[src/rtl/noc_inject_arbiter.sv]
// ---------------------------------------------------------------------------
// noc_inject_arbiter
//
// Shares one NoC router injection (sender) port among NUM_REQ local
// requesters. The arbitration is wormhole-aware. A requester wins with a
// header flit and then keeps the port until its tail flit has been loaded.
// Packets are served round-robin. A single registered output stage drives
// the router.
//
// Ports:
//   noc_clk          clock, rising edge
//   rst_n            asynchronous active-low reset
//   req_valid        per-requester flit valid
//   req_ready        per-requester flit accepted this cycle (combinational)
//   req_flit         requester i flit at [i*DATA_W +: DATA_W]
//   req_is_header    per-requester header marker
//   req_is_tail      per-requester tail marker (header & tail = 1-flit packet)
//   sender_valid     registered flit valid towards the router
//   sender_ready     router accepts the flit
//   sender_vc_ready  router VC free for a new packet (arbitration only)
//   sender_flit      flit towards the router
//   sender_is_header header marker towards the router
//   sender_is_tail   tail marker towards the router
//   owner_idx        current/last granted requester
//   proto_err        sticky: non-header flit offered while no owner is held
// ---------------------------------------------------------------------------
`timescale 1ns/1ps

module noc_inject_arbiter #(
  parameter int NUM_REQ = 4,
  parameter int DATA_W  = 32,
  parameter int IDX_W   = 2
) (
  input  logic                      noc_clk,
  input  logic                      rst_n,
  input  logic [NUM_REQ-1:0]        req_valid,
  output logic [NUM_REQ-1:0]        req_ready,
  input  logic [NUM_REQ*DATA_W-1:0] req_flit,
  input  logic [NUM_REQ-1:0]        req_is_header,
  input  logic [NUM_REQ-1:0]        req_is_tail,
  output logic                      sender_valid,
  input  logic                      sender_ready,
  input  logic                      sender_vc_ready,
  output logic [DATA_W-1:0]         sender_flit,
  output logic                      sender_is_header,
  output logic                      sender_is_tail,
  output logic [IDX_W-1:0]          owner_idx,
  output logic                      proto_err
);

  typedef enum logic {ST_IDLE, ST_LOCKED} state_t;

  state_t              r_state;
  state_t              w_next_state;
  logic [IDX_W-1:0]    r_rr_ptr;
  logic [IDX_W-1:0]    r_owner;
  logic                r_proto_err;
  logic                r_sender_valid;
  logic [DATA_W-1:0]   r_sender_flit;
  logic                r_sender_is_header;
  logic                r_sender_is_tail;

  logic [NUM_REQ-1:0]  w_cand;
  logic                w_grant_any;
  logic [IDX_W-1:0]    w_grant_idx;
  logic                w_grant;
  logic                w_out_fire;
  logic                w_out_free;
  logic                w_load;
  logic                w_tail_load;
  logic                w_err_flit;
  logic [IDX_W-1:0]    w_owner_inc;
  logic [DATA_W-1:0]   w_flits [NUM_REQ];

  // Unpack the flat flit bus so the owner's flit can be picked by index.
  for (genvar g = 0; g < NUM_REQ; g++) begin : g_unpack
    assign w_flits[g] = req_flit[g*DATA_W +: DATA_W];
  end

  assign w_cand      = req_valid & req_is_header;
  assign w_out_fire  = r_sender_valid & sender_ready;
  assign w_out_free  = ~r_sender_valid | w_out_fire;
  assign w_grant     = (r_state == ST_IDLE) & w_grant_any & sender_vc_ready;
  assign w_load      = (r_state == ST_LOCKED) & req_valid[r_owner] & w_out_free;
  assign w_tail_load = w_load & req_is_tail[r_owner];
  assign w_err_flit  = |(req_valid & ~req_is_header);
  assign w_owner_inc = (r_owner == IDX_W'(NUM_REQ - 1)) ? '0 : r_owner + IDX_W'(1);

  // Round-robin search: the first header candidate at or after rr_ptr,
  // wrapping around. The sum is one bit wider so the wrap works for any
  // NUM_REQ, including values that are not a power of two.
  always_comb begin : p_arb
    logic [IDX_W:0] sum;
    sum         = '0;
    w_grant_any = 1'b0;
    w_grant_idx = '0;
    for (int k = 0; k < NUM_REQ; k++) begin
      sum = {1'b0, r_rr_ptr} + (IDX_W+1)'(k);
      if (sum >= (IDX_W+1)'(NUM_REQ)) begin
        sum = sum - (IDX_W+1)'(NUM_REQ);
      end
      if (!w_grant_any && w_cand[sum[IDX_W-1:0]]) begin
        w_grant_any = 1'b1;
        w_grant_idx = sum[IDX_W-1:0];
      end
    end
  end

  // FSM state register.
  always_ff @(posedge noc_clk or negedge rst_n) begin
    if (!rst_n) begin
      r_state <= ST_IDLE;
    end else begin
      r_state <= w_next_state;
    end
  end

  // Next-state logic. The lock is released as soon as the tail is loaded
  // into the output register, so the next IDLE cycle can arbitrate while
  // the tail is still waiting for the router.
  always_comb begin
    w_next_state = r_state;
    case (r_state)
      ST_IDLE:   if (w_grant)     w_next_state = ST_LOCKED;
      ST_LOCKED: if (w_tail_load) w_next_state = ST_IDLE;
      default:   w_next_state = ST_IDLE;
    endcase
  end

  // Output logic. Only the owner is ever acknowledged, and only while the
  // output register can take a flit.
  always_comb begin
    req_ready = '0;
    if (r_state == ST_LOCKED) begin
      req_ready[r_owner] = w_out_free;
    end
  end

  // Owner, round-robin pointer and sticky protocol error.
  always_ff @(posedge noc_clk or negedge rst_n) begin
    if (!rst_n) begin
      r_owner     <= '0;
      r_rr_ptr    <= '0;
      r_proto_err <= 1'b0;
    end else begin
      if (w_grant) begin
        r_owner <= w_grant_idx;
      end
      if (w_tail_load) begin
        r_rr_ptr <= w_owner_inc;
      end
      if ((r_state == ST_IDLE) && w_err_flit) begin
        r_proto_err <= 1'b1;
      end
    end
  end

  // Output register. A load takes priority over a fire in the same cycle,
  // so valid stays high when a new flit replaces the departing one.
  always_ff @(posedge noc_clk or negedge rst_n) begin
    if (!rst_n) begin
      r_sender_valid     <= 1'b0;
      r_sender_flit      <= '0;
      r_sender_is_header <= 1'b0;
      r_sender_is_tail   <= 1'b0;
    end else if (w_load) begin
      r_sender_valid     <= 1'b1;
      r_sender_flit      <= w_flits[r_owner];
      r_sender_is_header <= req_is_header[r_owner];
      r_sender_is_tail   <= req_is_tail[r_owner];
    end else if (w_out_fire) begin
      r_sender_valid     <= 1'b0;
    end
  end

  assign sender_valid     = r_sender_valid;
  assign sender_flit      = r_sender_flit;
  assign sender_is_header = r_sender_is_header;
  assign sender_is_tail   = r_sender_is_tail;
  assign owner_idx        = r_owner;
  assign proto_err        = r_proto_err;

endmodule

[config.mk]
export PLATFORM = asap7
export DESIGN_NAME = noc_inject_arbiter
export DESIGN_NICKNAME = d
export VERILOG_FILES = /design/src/rtl/noc_inject_arbiter.sv
export SDC_FILE = /design/constraint.sdc
export NUM_CORES = 1
export LEC_CHECK = 0
export BUFFER_PORTS_ARGS = -buffer_cell BUFx2_ASAP7_75t_R
export CAP_MARGIN = 5
export CORE_UTILIZATION = 47
export CORNER = BC
export CTS_CLUSTER_DIAMETER = 25
export DETAILED_ROUTE_END_ITERATION = 16
export PLACE_DENSITY = 0.86
export RECOVER_POWER = 100
export SLEW_MARGIN = 10
export SYNTH_ARGS = -nofsm -noshare
export SYNTH_HDL_FRONTEND = slang
export SYNTH_SLANG_ARGS = --single-unit
[constraint.sdc]
# times in ps, capacitances in fF
create_clock -name noc_clk -period 450 [get_ports noc_clk]
set_clock_uncertainty 20 [all_clocks]
set_input_delay 22.5 -clock noc_clk [delete_from_list [all_inputs] [get_ports noc_clk]]
set_output_delay 22.5 -clock noc_clk [all_outputs]
set_load 2 [all_outputs]
==> metrics.md, run 1 <==
| Metric | Value |
|---|---|
| Detail Placement HPWL | 1.01 mm |
| CP arrival | 364 ps |
| Post-cts gate resize count | 0 |
| RR Endpoint | sender_flit[23] |
| Relative slew slack | 20.7% |
| Root Driver | BUFx2 |
| RSZ-0062 raised after global routing | no |
| CP max FO | 37 |
| Layout Nets | 894 |
| CTS tree | built |
| CP Class | flip-flop to flip-flop |
| Grt total ovfl | 0 |
| Ant diodes | 0 |
| Final setup violating endpoints | 0 |
| DR vias | 5090 |
| Max incr delay on CP | 61 ps |
| Crit end category | flip-flop |
| Synth Register Bits | 41 |
| WHS Path Cells | 5 |
| Starting Density | 48.3% |
| Cell Pwr Density | 17700 nW/um^2 |
| H-tree depth | 2 |
| Worst Setup Start Kind | flip-flop |
| Outcome | completed |
| Synth-to-layout area growth | 48.1% |
| Clock buffer depth | 2 |
| Final hold violations | 0 |
| Post-cts hold buffer count | 108 |
| Worst-skew pair later-pin latency | 39 ps |
| Largest net degree at the start of global routing | 72 |
| Hold path startpoint | req_is_header[3] |
| Crit path buffers/inverters | 3 |
| Synth Instances | 439 |
| GPL Wtd Cong | 0.535 |
| Tot Pwr | 1.28 mW |
| # Post-CTS Setup Buffers | 0 |
| First-pass GRT wire length | 2.19 mm |
| Initial drt markers | 134 |
| Async SR Flop Fraction | 100% |
| CTS Sinks | 41 |
| Placeable Area | 101 um^2 |
| CP delay by family, top | buffers and inverters |
| WL per Instance | 1.67 um |
| Mapped cell area | 49.0 um^2 |
| Maximum VDD drop | 6.77 mV |
| Critical Path, Cell by Cell | INVx1 > OA211x2 > OR3x1 > BUFx2 > OR3x1 > BUFx2 > OAI21x1 |
| Max-slew violation count | 0 |
| I/O pins | 186 |
| F_max | 2.79 GHz |
| Routed Antenna Nets | 0 |
| Fin crit period | 358 ps |
| FF-to-FF path depth | 7 |
| Yosys Warn Count | 1 |
| Die span in x | 12.2 um |
| Max-Cap Viols | 0 |
| Die area | 149 um^2 |
| Initial DRT Pass Iterations | 4 |
| Hold Path Sink | sender_is_header |
| Overall Global Routing Usage | 11.1% |
| Critical Path RT | 456 ps |
| Post-synth cell types | 28 |
| Vias in the first global route | 5145 |
| WL final | 1.38 mm |
| Die Y | 12.2 um |
| I/O Buffers | 185 |
| Share of layout cells above drive strength 1 | 51.1% |
| Commonest non-fill, non-tap cell in the layout | BUFx2 |
| HP Class | input port to flip-flop |
| Syn avg cell area | 0.112 um^2 |
| Part of the cycle the worst path needs | 79.5% |
| Commonest cells after routing, fill and taps aside | BUFx2 (300), INVx1 (115), NAND2x1 (77) |
| DRC | 0 |
| Clock slew at reported path FFs | 26 ps |
| Via/cell ratio | 6.17 |
| Slowest-stage cell, CP | OA211x2 |
| Pleak | 38.2 nW |
| Seq/Total Area, Yosys | 31.7% |
| FF-to-FF setup slack | 92 ps |
| Worst-Margin Slew | 254 ps |
| Most used DFF post-synth | DFFASRHQNx1 |
| R2r startpoint | owner_idx[0] |
| Total Neg Setup Slack | 0 ps |
| CTS Buf Count | 5 |
| FP Rows | 37 |
[flip-flops by register name, indices dropped and copies added, names as in the netlist]
signal            flops
proto_err             1
sender_is_tail        1
r_rr_ptr              2
sender_flit          32
r_state               1
sender_valid          1
sender_is_header      1
owner_idx             2
[final cells by class]
class / count / area, um^2
Fill cell: 530 / 28.9
Multi-Input combinational cell: 248 / 25.3
Timing Repair Buffer: 297 / 21.7
Sequential cell: 41 / 15.5
Inverter: 116 / 5.12
Tap cell: 74 / 2.16
Tie cell: 41 / 1.79
Clock buffer: 8 / 0.948
[stage by stage]
step	instances	area, um^2	util (%)	hold WS (ps)	worst slack, ps
3_5_place_dp	709	63.7	62.8	18.2	144
2_1_floorplan	479	50.7	-	-14.4	238
4_1_cts	825	72.6	71.5	1.14	141
6_report	825	72.5	71.5	2.41	92.1
5_1_grt	825	72.5	71.5	1.76	81.0
3_3_place_gp	709	63.7	62.8	17.9	146
[worst min-delay path, stage by stage]
cell,delay [ps]
BUFx2,12
INVx1,7
OA211x2,18
OR3x1,12
OAI21x1,5
[logic make-up after synthesis]
kind of cell           count (synthesis)  synth area share (%)
flip-flops                            41                  31.7
other                                  1                0.0893
buffers and inverters                149                  16.6
AND/OR/NAND/NOR                      127                  22.8
XOR/XNOR                               1                 0.327
AO/OA/AOI/OAI                        120                  28.5
[power breakdown]
group | switching, mW | internal, mW
logic | 0.420 | 0.463
clock network | 0.0441 | 0.0500
registers | 0.0668 | 0.241
[metal layers]
layer	vias up	wire, um	global-route usage, %
M1	1997	-	-
M5	0	134	6.27
M7	-	0	0
M4	139	143	2.75
M2	2576	390	21.2
M6	0	0	0
M3	378	708	24.1
[synthesized netlist by cell type (2+ instances only)]
cell type	number	area share [%]
AO32x1	3	0.71
OR3x1	35	6.3
BUFx6f	5	1.5
OA211x2	70	17
NOR2x1	3	0.54
OA21x2	2	0.42
OAI21x1	35	8.3
AND3x1	5	0.89
BUFx3	6	1.1
AO22x1	2	0.54
NAND2x1	77	14
OR2x2	3	0.54
AO21x1	5	0.89
BUFx2	19	2.8
DFFASRHQNx1	41	32
BUFx4f	3	0.71
INVx1	114	10
[how the worst max path moves through the flow]
stage	slack, ps	cells after the start	from	endpoint
6_report	92	7	owner_idx[0]	sender_flit[23]
5_1_grt	81	7	owner_idx[0]	sender_flit[26]
4_1_cts	141	7	owner_idx[0]	sender_flit[23]
3_5_place_dp	144	5	owner_idx[0]	sender_valid
3_3_place_gp	146	5	owner_idx[0]	sender_valid
2_1_floorplan	238	7	owner_idx[0]	sender_flit[0]
(Power assumes the default switching activity.)
==> run 2, diff against run 1 <==
Settings changed: ABC_AREA set to 1, CORE_UTILIZATION 47 to 43, PLACE_DENSITY 0.86 to 0.84.
Clock period 450 ps to 312 ps, I/O delays scaled along.
==> metrics.md, run 2 <==
| Metric | Value |
|---|---|
| Max-Cap Viols | 0 |
| Sequential Power Share | 20.8% |
| Hold Path Sink | sender_flit[29] |
| Post-synth cell types | 22 |
| Sw frac | 46.8% |
| GPL Wtd Cong | 0.549 |
| Share of layout cells above drive strength 1 | 54.9% |
| Final core occ | 74.3% |
| Relative slew slack | 63.1% |
| Worst Setup Start Kind | flip-flop |
| Post-cts hold buffer count | 123 |
| Synth Register Bits | 41 |
| Pre-CTS setup slack | 62.9 ps |
| Clock power share | 5.9% |
| Part of the cycle the worst path needs | 91.1% |
| Initial DRT Pass Iterations | 3 |
| R2r startpoint | owner_idx[1] |
| Final instance area | 75.3 um^2 |
| Hold path startpoint | req_flit[29] |
| RSZ-0062 raised after global routing | no |
| Xor/xnor cell area share of the yosys netlist | 0.358% |
| Worst-Margin Slew | 118 ps |
| Largest family of logic cells by synthesized area | compound AO/OA/AOI/OAI gates |
| Tot Pwr | 1.87 mW |
| I/O Buffers | 185 |
| WHS Path Cells | 6 |
| Yosys Warn Count | 1 |
| Fin crit period | 284 ps |
| H-tree depth | 2 |
| Mapped cell area | 44.8 um^2 |
| F_max | 3.52 GHz |
| Starting Density | 44.1% |
| CTS Sinks | 41 |
| Detail Placement HPWL | 952 um |
| Ant diodes | 0 |
| Combinational Power Share | 73.3% |
| Final worst-path setup slack | 27.6 ps |
| Post-synthesis adder-cell area fraction | 0% |
| Int Power | 0.996 mW |
| Largest net degree at the start of global routing | 42 |
| WL per Instance | 1.87 um |
| DR vias | 4861 |
| Grt total ovfl | 0 |
| Via/cell ratio | 6.11 |
| First-pass GRT wire length | 2.16 mm |
| Total Neg Setup Slack | 0 ps |
| WL final | 1.49 mm |
| Synth top cells by count | INVx1 (51), NAND2x1 (51), OAI21x1 (44) |
| FF-to-FF path depth | 10 |
| Commonest non-fill, non-tap cell in the layout | BUFx2 |
| I/O pins | 186 |
| Crit end category | flip-flop |
| Initial drt markers | 57 |
| Most used DFF post-synth | DFFASRHQNx1 |
| Die span in x | 12.2 um |
| Worst-skew pair later-pin latency | 39 ps |
| Routed Antenna Nets | 0 |
| Final hold violations | 0 |
| CP arrival | 292 ps |
| Commonest cells after routing, fill and taps aside | BUFx2 (379), INVx1 (52), NAND2x1 (51) |
| Maximum VDD drop | 9.93 mV |
| Simple logic cell fraction of the synthesized area | 14.5% |
| # Post-CTS Setup Buffers | 0 |
| CP max FO | 36 |
| FF-to-FF setup slack | 28 ps |
| Seq/Total Area, Yosys | 34.7% |
| Outcome | completed |
| Overall Global Routing Usage | 11.1% |
| Max-slew violation count | 0 |
| Syn avg cell area | 0.141 um^2 |
| Worst hold margin | 1.21 ps |
| CP Class | flip-flop to flip-flop |
| Pleak | 34.5 nW |
| Die Y | 12.2 um |
| Critical Path RT | 319 ps |
| Vias in the first global route | 4643 |
| Ranking of synthesized cells by area | DFFASRHQNx1 (35%), AOI221x1 (15%), OAI21x1 (11%) |
| Clock buffer depth | 2 |
| Root Driver | BUFx2 |
| CTS Buf Count | 5 |
| RR Endpoint | r_state |
| Layout Nets | 865 |
| Async SR Flop Fraction | 100% |
| Synth top area share | 34.7% |
| Compound-Gate Fraction of Synth Area | 41.4% |
| CTS tree | built |
| DP Area | 61.1 um^2 |
| Finished Layout Cells | 795 |
| Synth-to-layout area growth | 68.2% |
| DRC | 0 |
| DP Cell Count | 602 |
| Clock slew at reported path FFs | 29 ps |
| Max reg flops | 32 |
| Final setup violating endpoints | 0 |
| Post-cts gate resize count | 0 |
| Yosys top cell by area | DFFASRHQNx1 |
| Die area | 149 um^2 |
| P_sw | 0.876 mW |
| HP Class | input port to flip-flop |
| Synth Instances | 317 |
| Cell Pwr Density | 24900 nW/um^2 |
| Placeable Area | 101 um^2 |
| FP Rows | 37 |
run 2: changes by cell type after synthesis, sizes merged, moves of 8 or more:
cell    change
NAND2      -26
BUF        -13
OAI21       +9
OA211      -70
OR3        -35
INV        -63
AOI221     +33
AOI21       +8
AO22       +37
run 2: cell type report:
| type | instances | area (um^2) |
|---|---|---|
| repair buffers | 377 | 27.6 |
| fillers | 449 | 26.1 |
| multi-input cells | 202 | 25.2 |
| flip-flops and latches | 41 | 15.5 |
| inverters | 53 | 2.33 |
| well taps | 74 | 2.16 |
| tie cells | 41 | 1.79 |
| clock buffers | 6 | 0.598 |
| clock inverters | 1 | 0.0729 |
run 2: kinds of logic after synthesis:
kind of cell,Yosys count
xor gates and xnor gates,1
AOI/OAI and AO/OA,130
other,1
buffers and inverters,73
DFF,41
and+or+nand+nor,71
run 2: how the worst max path moves through the flow:
stage                  from              end  slack (ps)  depth (start not counted)
6_report       owner_idx[1]          r_state          28                         10
5_1_grt        owner_idx[1]          r_state          22                         10
4_1_cts        owner_idx[1]  sender_flit[10]          51                          7
3_5_place_dp   owner_idx[1]      r_rr_ptr[1]          63                          7
3_3_place_gp   owner_idx[1]      r_rr_ptr[1]          70                          7
2_1_floorplan  owner_idx[1]  sender_flit[10]          86                          7
run 2: critical path, cell delays in order, from the launching register on:
cell	delay, ps
DFFASRHQNx1	63
INVx2	13
NOR2x1	10
BUFx2	49
AO22x1	36
BUFx2	15
NOR2x1	6
BUFx2	15
NOR2x2	15
OAI21x1	12
BUFx2	16
run 2: layer usage:
metal / global-route usage (%) / wire length, um / vias to the layer above
M7: 0 / 0 / -
M6: 0 / 0 / 2
M5: 4.89 / 119 / 2
M4: 3.50 / 159 / 119
M3: 23.8 / 777 / 397
M2: 21.8 / 432 / 2461
M1: - / - / 1880
run 2: power by group through the flow:
| stage | clock, mW | sequential, mW | combinational, mW |
|---|---|---|---|
| 2_1_floorplan | 0 | 0.377 | 0.879 |
| 3_3_place_gp | 0 | 0.392 | 1.06 |
| 3_5_place_dp | 0 | 0.394 | 1.07 |
| 4_1_cts | 0.112 | 0.388 | 1.31 |
| 5_1_grt | 0.118 | 0.393 | 1.43 |
| 6_report | 0.111 | 0.388 | 1.37 |
==> run 3, diff against run 2 <==
Settings changed: CORE_UTILIZATION 43 to 47, PLACE_DENSITY 0.84 to 0.87.
Clock period 312 ps to 330 ps, I/O delays scaled along.
==> metrics.md, run 3 (synthesized netlist as in run 2, its figures left out) <==
| Metric | Value |
|---|---|
| Starting Density | 48.7% |
| CP Class | flip-flop to flip-flop |
| Fin crit period | 294 ps |
| Layout Nets | 864 |
| F_max | 3.40 GHz |
| Crit end category | flip-flop |
| Commonest non-fill, non-tap cell in the layout | BUFx2 |
| Share of layout cells above drive strength 1 | 54.7% |
| CTS Sinks | 41 |
| Grt total ovfl | 0 |
| Outcome | completed |
| Synth-to-layout area growth | 67.5% |
| Initial drt markers | 98 |
| Max-slew violation count | 0 |
| Max-Cap Viols | 0 |
| Clock buffer depth | 2 |
| I/O Buffers | 185 |
| Worst Setup Start Kind | flip-flop |
| Routing usage on M3 | 27.4% |
| GPL Wtd Cong | 0.550 |
| Detail Placement HPWL | 971 um |
| Via/cell ratio | 6.38 |
| CTS Buf Count | 5 |
| M2 usage | 23.1% |
| Clock slew at reported path FFs | 25 ps |
| GRT Max-Usage Layer | M3 |
| Max reg flops | 32 |
| Vias in the first global route | 4765 |
| Total Neg Setup Slack | 0 ps |
| Overall Global Routing Usage | 12.3% |
| FP Rows | 35 |
| WL per Instance | 1.99 um |
| Worst-Margin Slew | 146 ps |
| Post-cts gate resize count | 0 |
| DRC | 0 |
| CP max FO | 24 |
| Final hold violations | 0 |
| Die span in x | 11.8 um |
| Part of the cycle the worst path needs | 89.0% |
| GRT M4 Usage | 3.95% |
| Die area | 138 um^2 |
| DR vias | 5043 |
| Cell Pwr Density | 23700 nW/um^2 |
| HP Class | input port to flip-flop |
| Maximum VDD drop | 8.10 mV |
| WL final | 1.57 mm |
| I/O pins | 186 |
| Largest net degree at the start of global routing | 45 |
| First-pass GRT wire length | 2.19 mm |
| Ant diodes | 0 |
| CP arrival | 303 ps |
| CTS tree | built |
| Placeable Area | 91.9 um^2 |
| Commonest cells after routing, fill and taps aside | BUFx2 (378), INVx1 (52), NAND2x1 (51) |
| Final setup violating endpoints | 0 |
| Routed Antenna Nets | 0 |
| Initial DRT Pass Iterations | 3 |
| Pleak | 34.3 nW |
| RSZ-0062 raised after global routing | no |
| Tot Pwr | 1.78 mW |
| Relative slew slack | 54.4% |
| Worst-skew pair later-pin latency | 40 ps |
| Critical Path RT | 339 ps |
| Die Y | 11.8 um |
| Root Driver | BUFx2 |
| H-tree depth | 2 |
-- run 3: changes by cell type in the layout (fill, tap and decap cells not counted) --
| cell | change |
|---|---|
| NOR2x1 | +1 |
| NOR2x2 | -1 |
| BUFx2 | -1 |
| BUFx6f | -1 |
| BUFx3 | +1 |
-- run 3: power by group --
group	total (mW)	switching [mW]	internal, mW
logic	1.31	0.720	0.586
clock network	0.104	0.0608	0.0427
registers	0.367	0.0570	0.310
total	1.78	0.837	0.938
-- run 3: routing by layer --
layer	part of all wire (%)	vias to the layer above	wire, um
M7	0	-	0
M6	0	0	0
M5	7.8	0	123
M4	11	132	176
M3	52	411	821
M2	29	2622	452
M1	-	1878	-
-- run 3: area by class of cell --
type	instances	area, um^2
repair buffers	376	27.5
multi-input cells	202	25.1
fillers	412	16.9
flip-flops and latches	41	15.5
inverters	53	2.33
well taps	70	2.04
tie cells	41	1.79
clock buffers	6	0.598
clock inverters	1	0.0729
-- run 3: critical path, cell delays in order, from the launching register on --
cell and delay [ps]:
DFFASRHQNx1 62, NOR2x1 42, AO22x1 30, OAI21x1 16, BUFx2 54, NAND2x1 18, OAI21x1 9, BUFx2 17
-- run 3: what timing repair did --
| action | 4_1_cts | 5_1_grt |
|---|---|---|
| setup buffers | 0 | 0 |
| hold buffers | 123 | 62 |
| hold endpoints to repair | 81 | 81 |
-- run 3: worst paths after layout --
check / start / to / slack, ps / cells after the start
max: owner_idx[1] / sender_flit[7] / 36 / 7
max in group asynchronous: rst_n / sender_flit[17] / 226 / 6
min in group asynchronous: rst_n / sender_flit[20] / 6 / 6
min reg2reg: sender_is_tail / sender_is_tail / 30 / 2
max reg2reg: owner_idx[1] / sender_flit[7] / 36 / 7
min: req_valid[1] / owner_idx[1] / 0.7 / 6
-- run 3: through the flow --
step | util (%) | setup WS, ps | area, um^2 | hold slack, ps | instances
3_5_place_dp | 66.4 | 76.6 | 61.0 | 5.70 | 598
3_3_place_gp | 66.4 | 84.8 | 61.0 | 5.92 | 598
4_1_cts | 76.9 | 58.7 | 70.6 | -29.2 | 728
2_1_floorplan | - | 104 | 46.5 | -20.4 | 357
5_1_grt | 81.7 | 31.8 | 75.0 | 1.30 | 790
6_report | 81.7 | 36.3 | 75.0 | 0.664 | 790
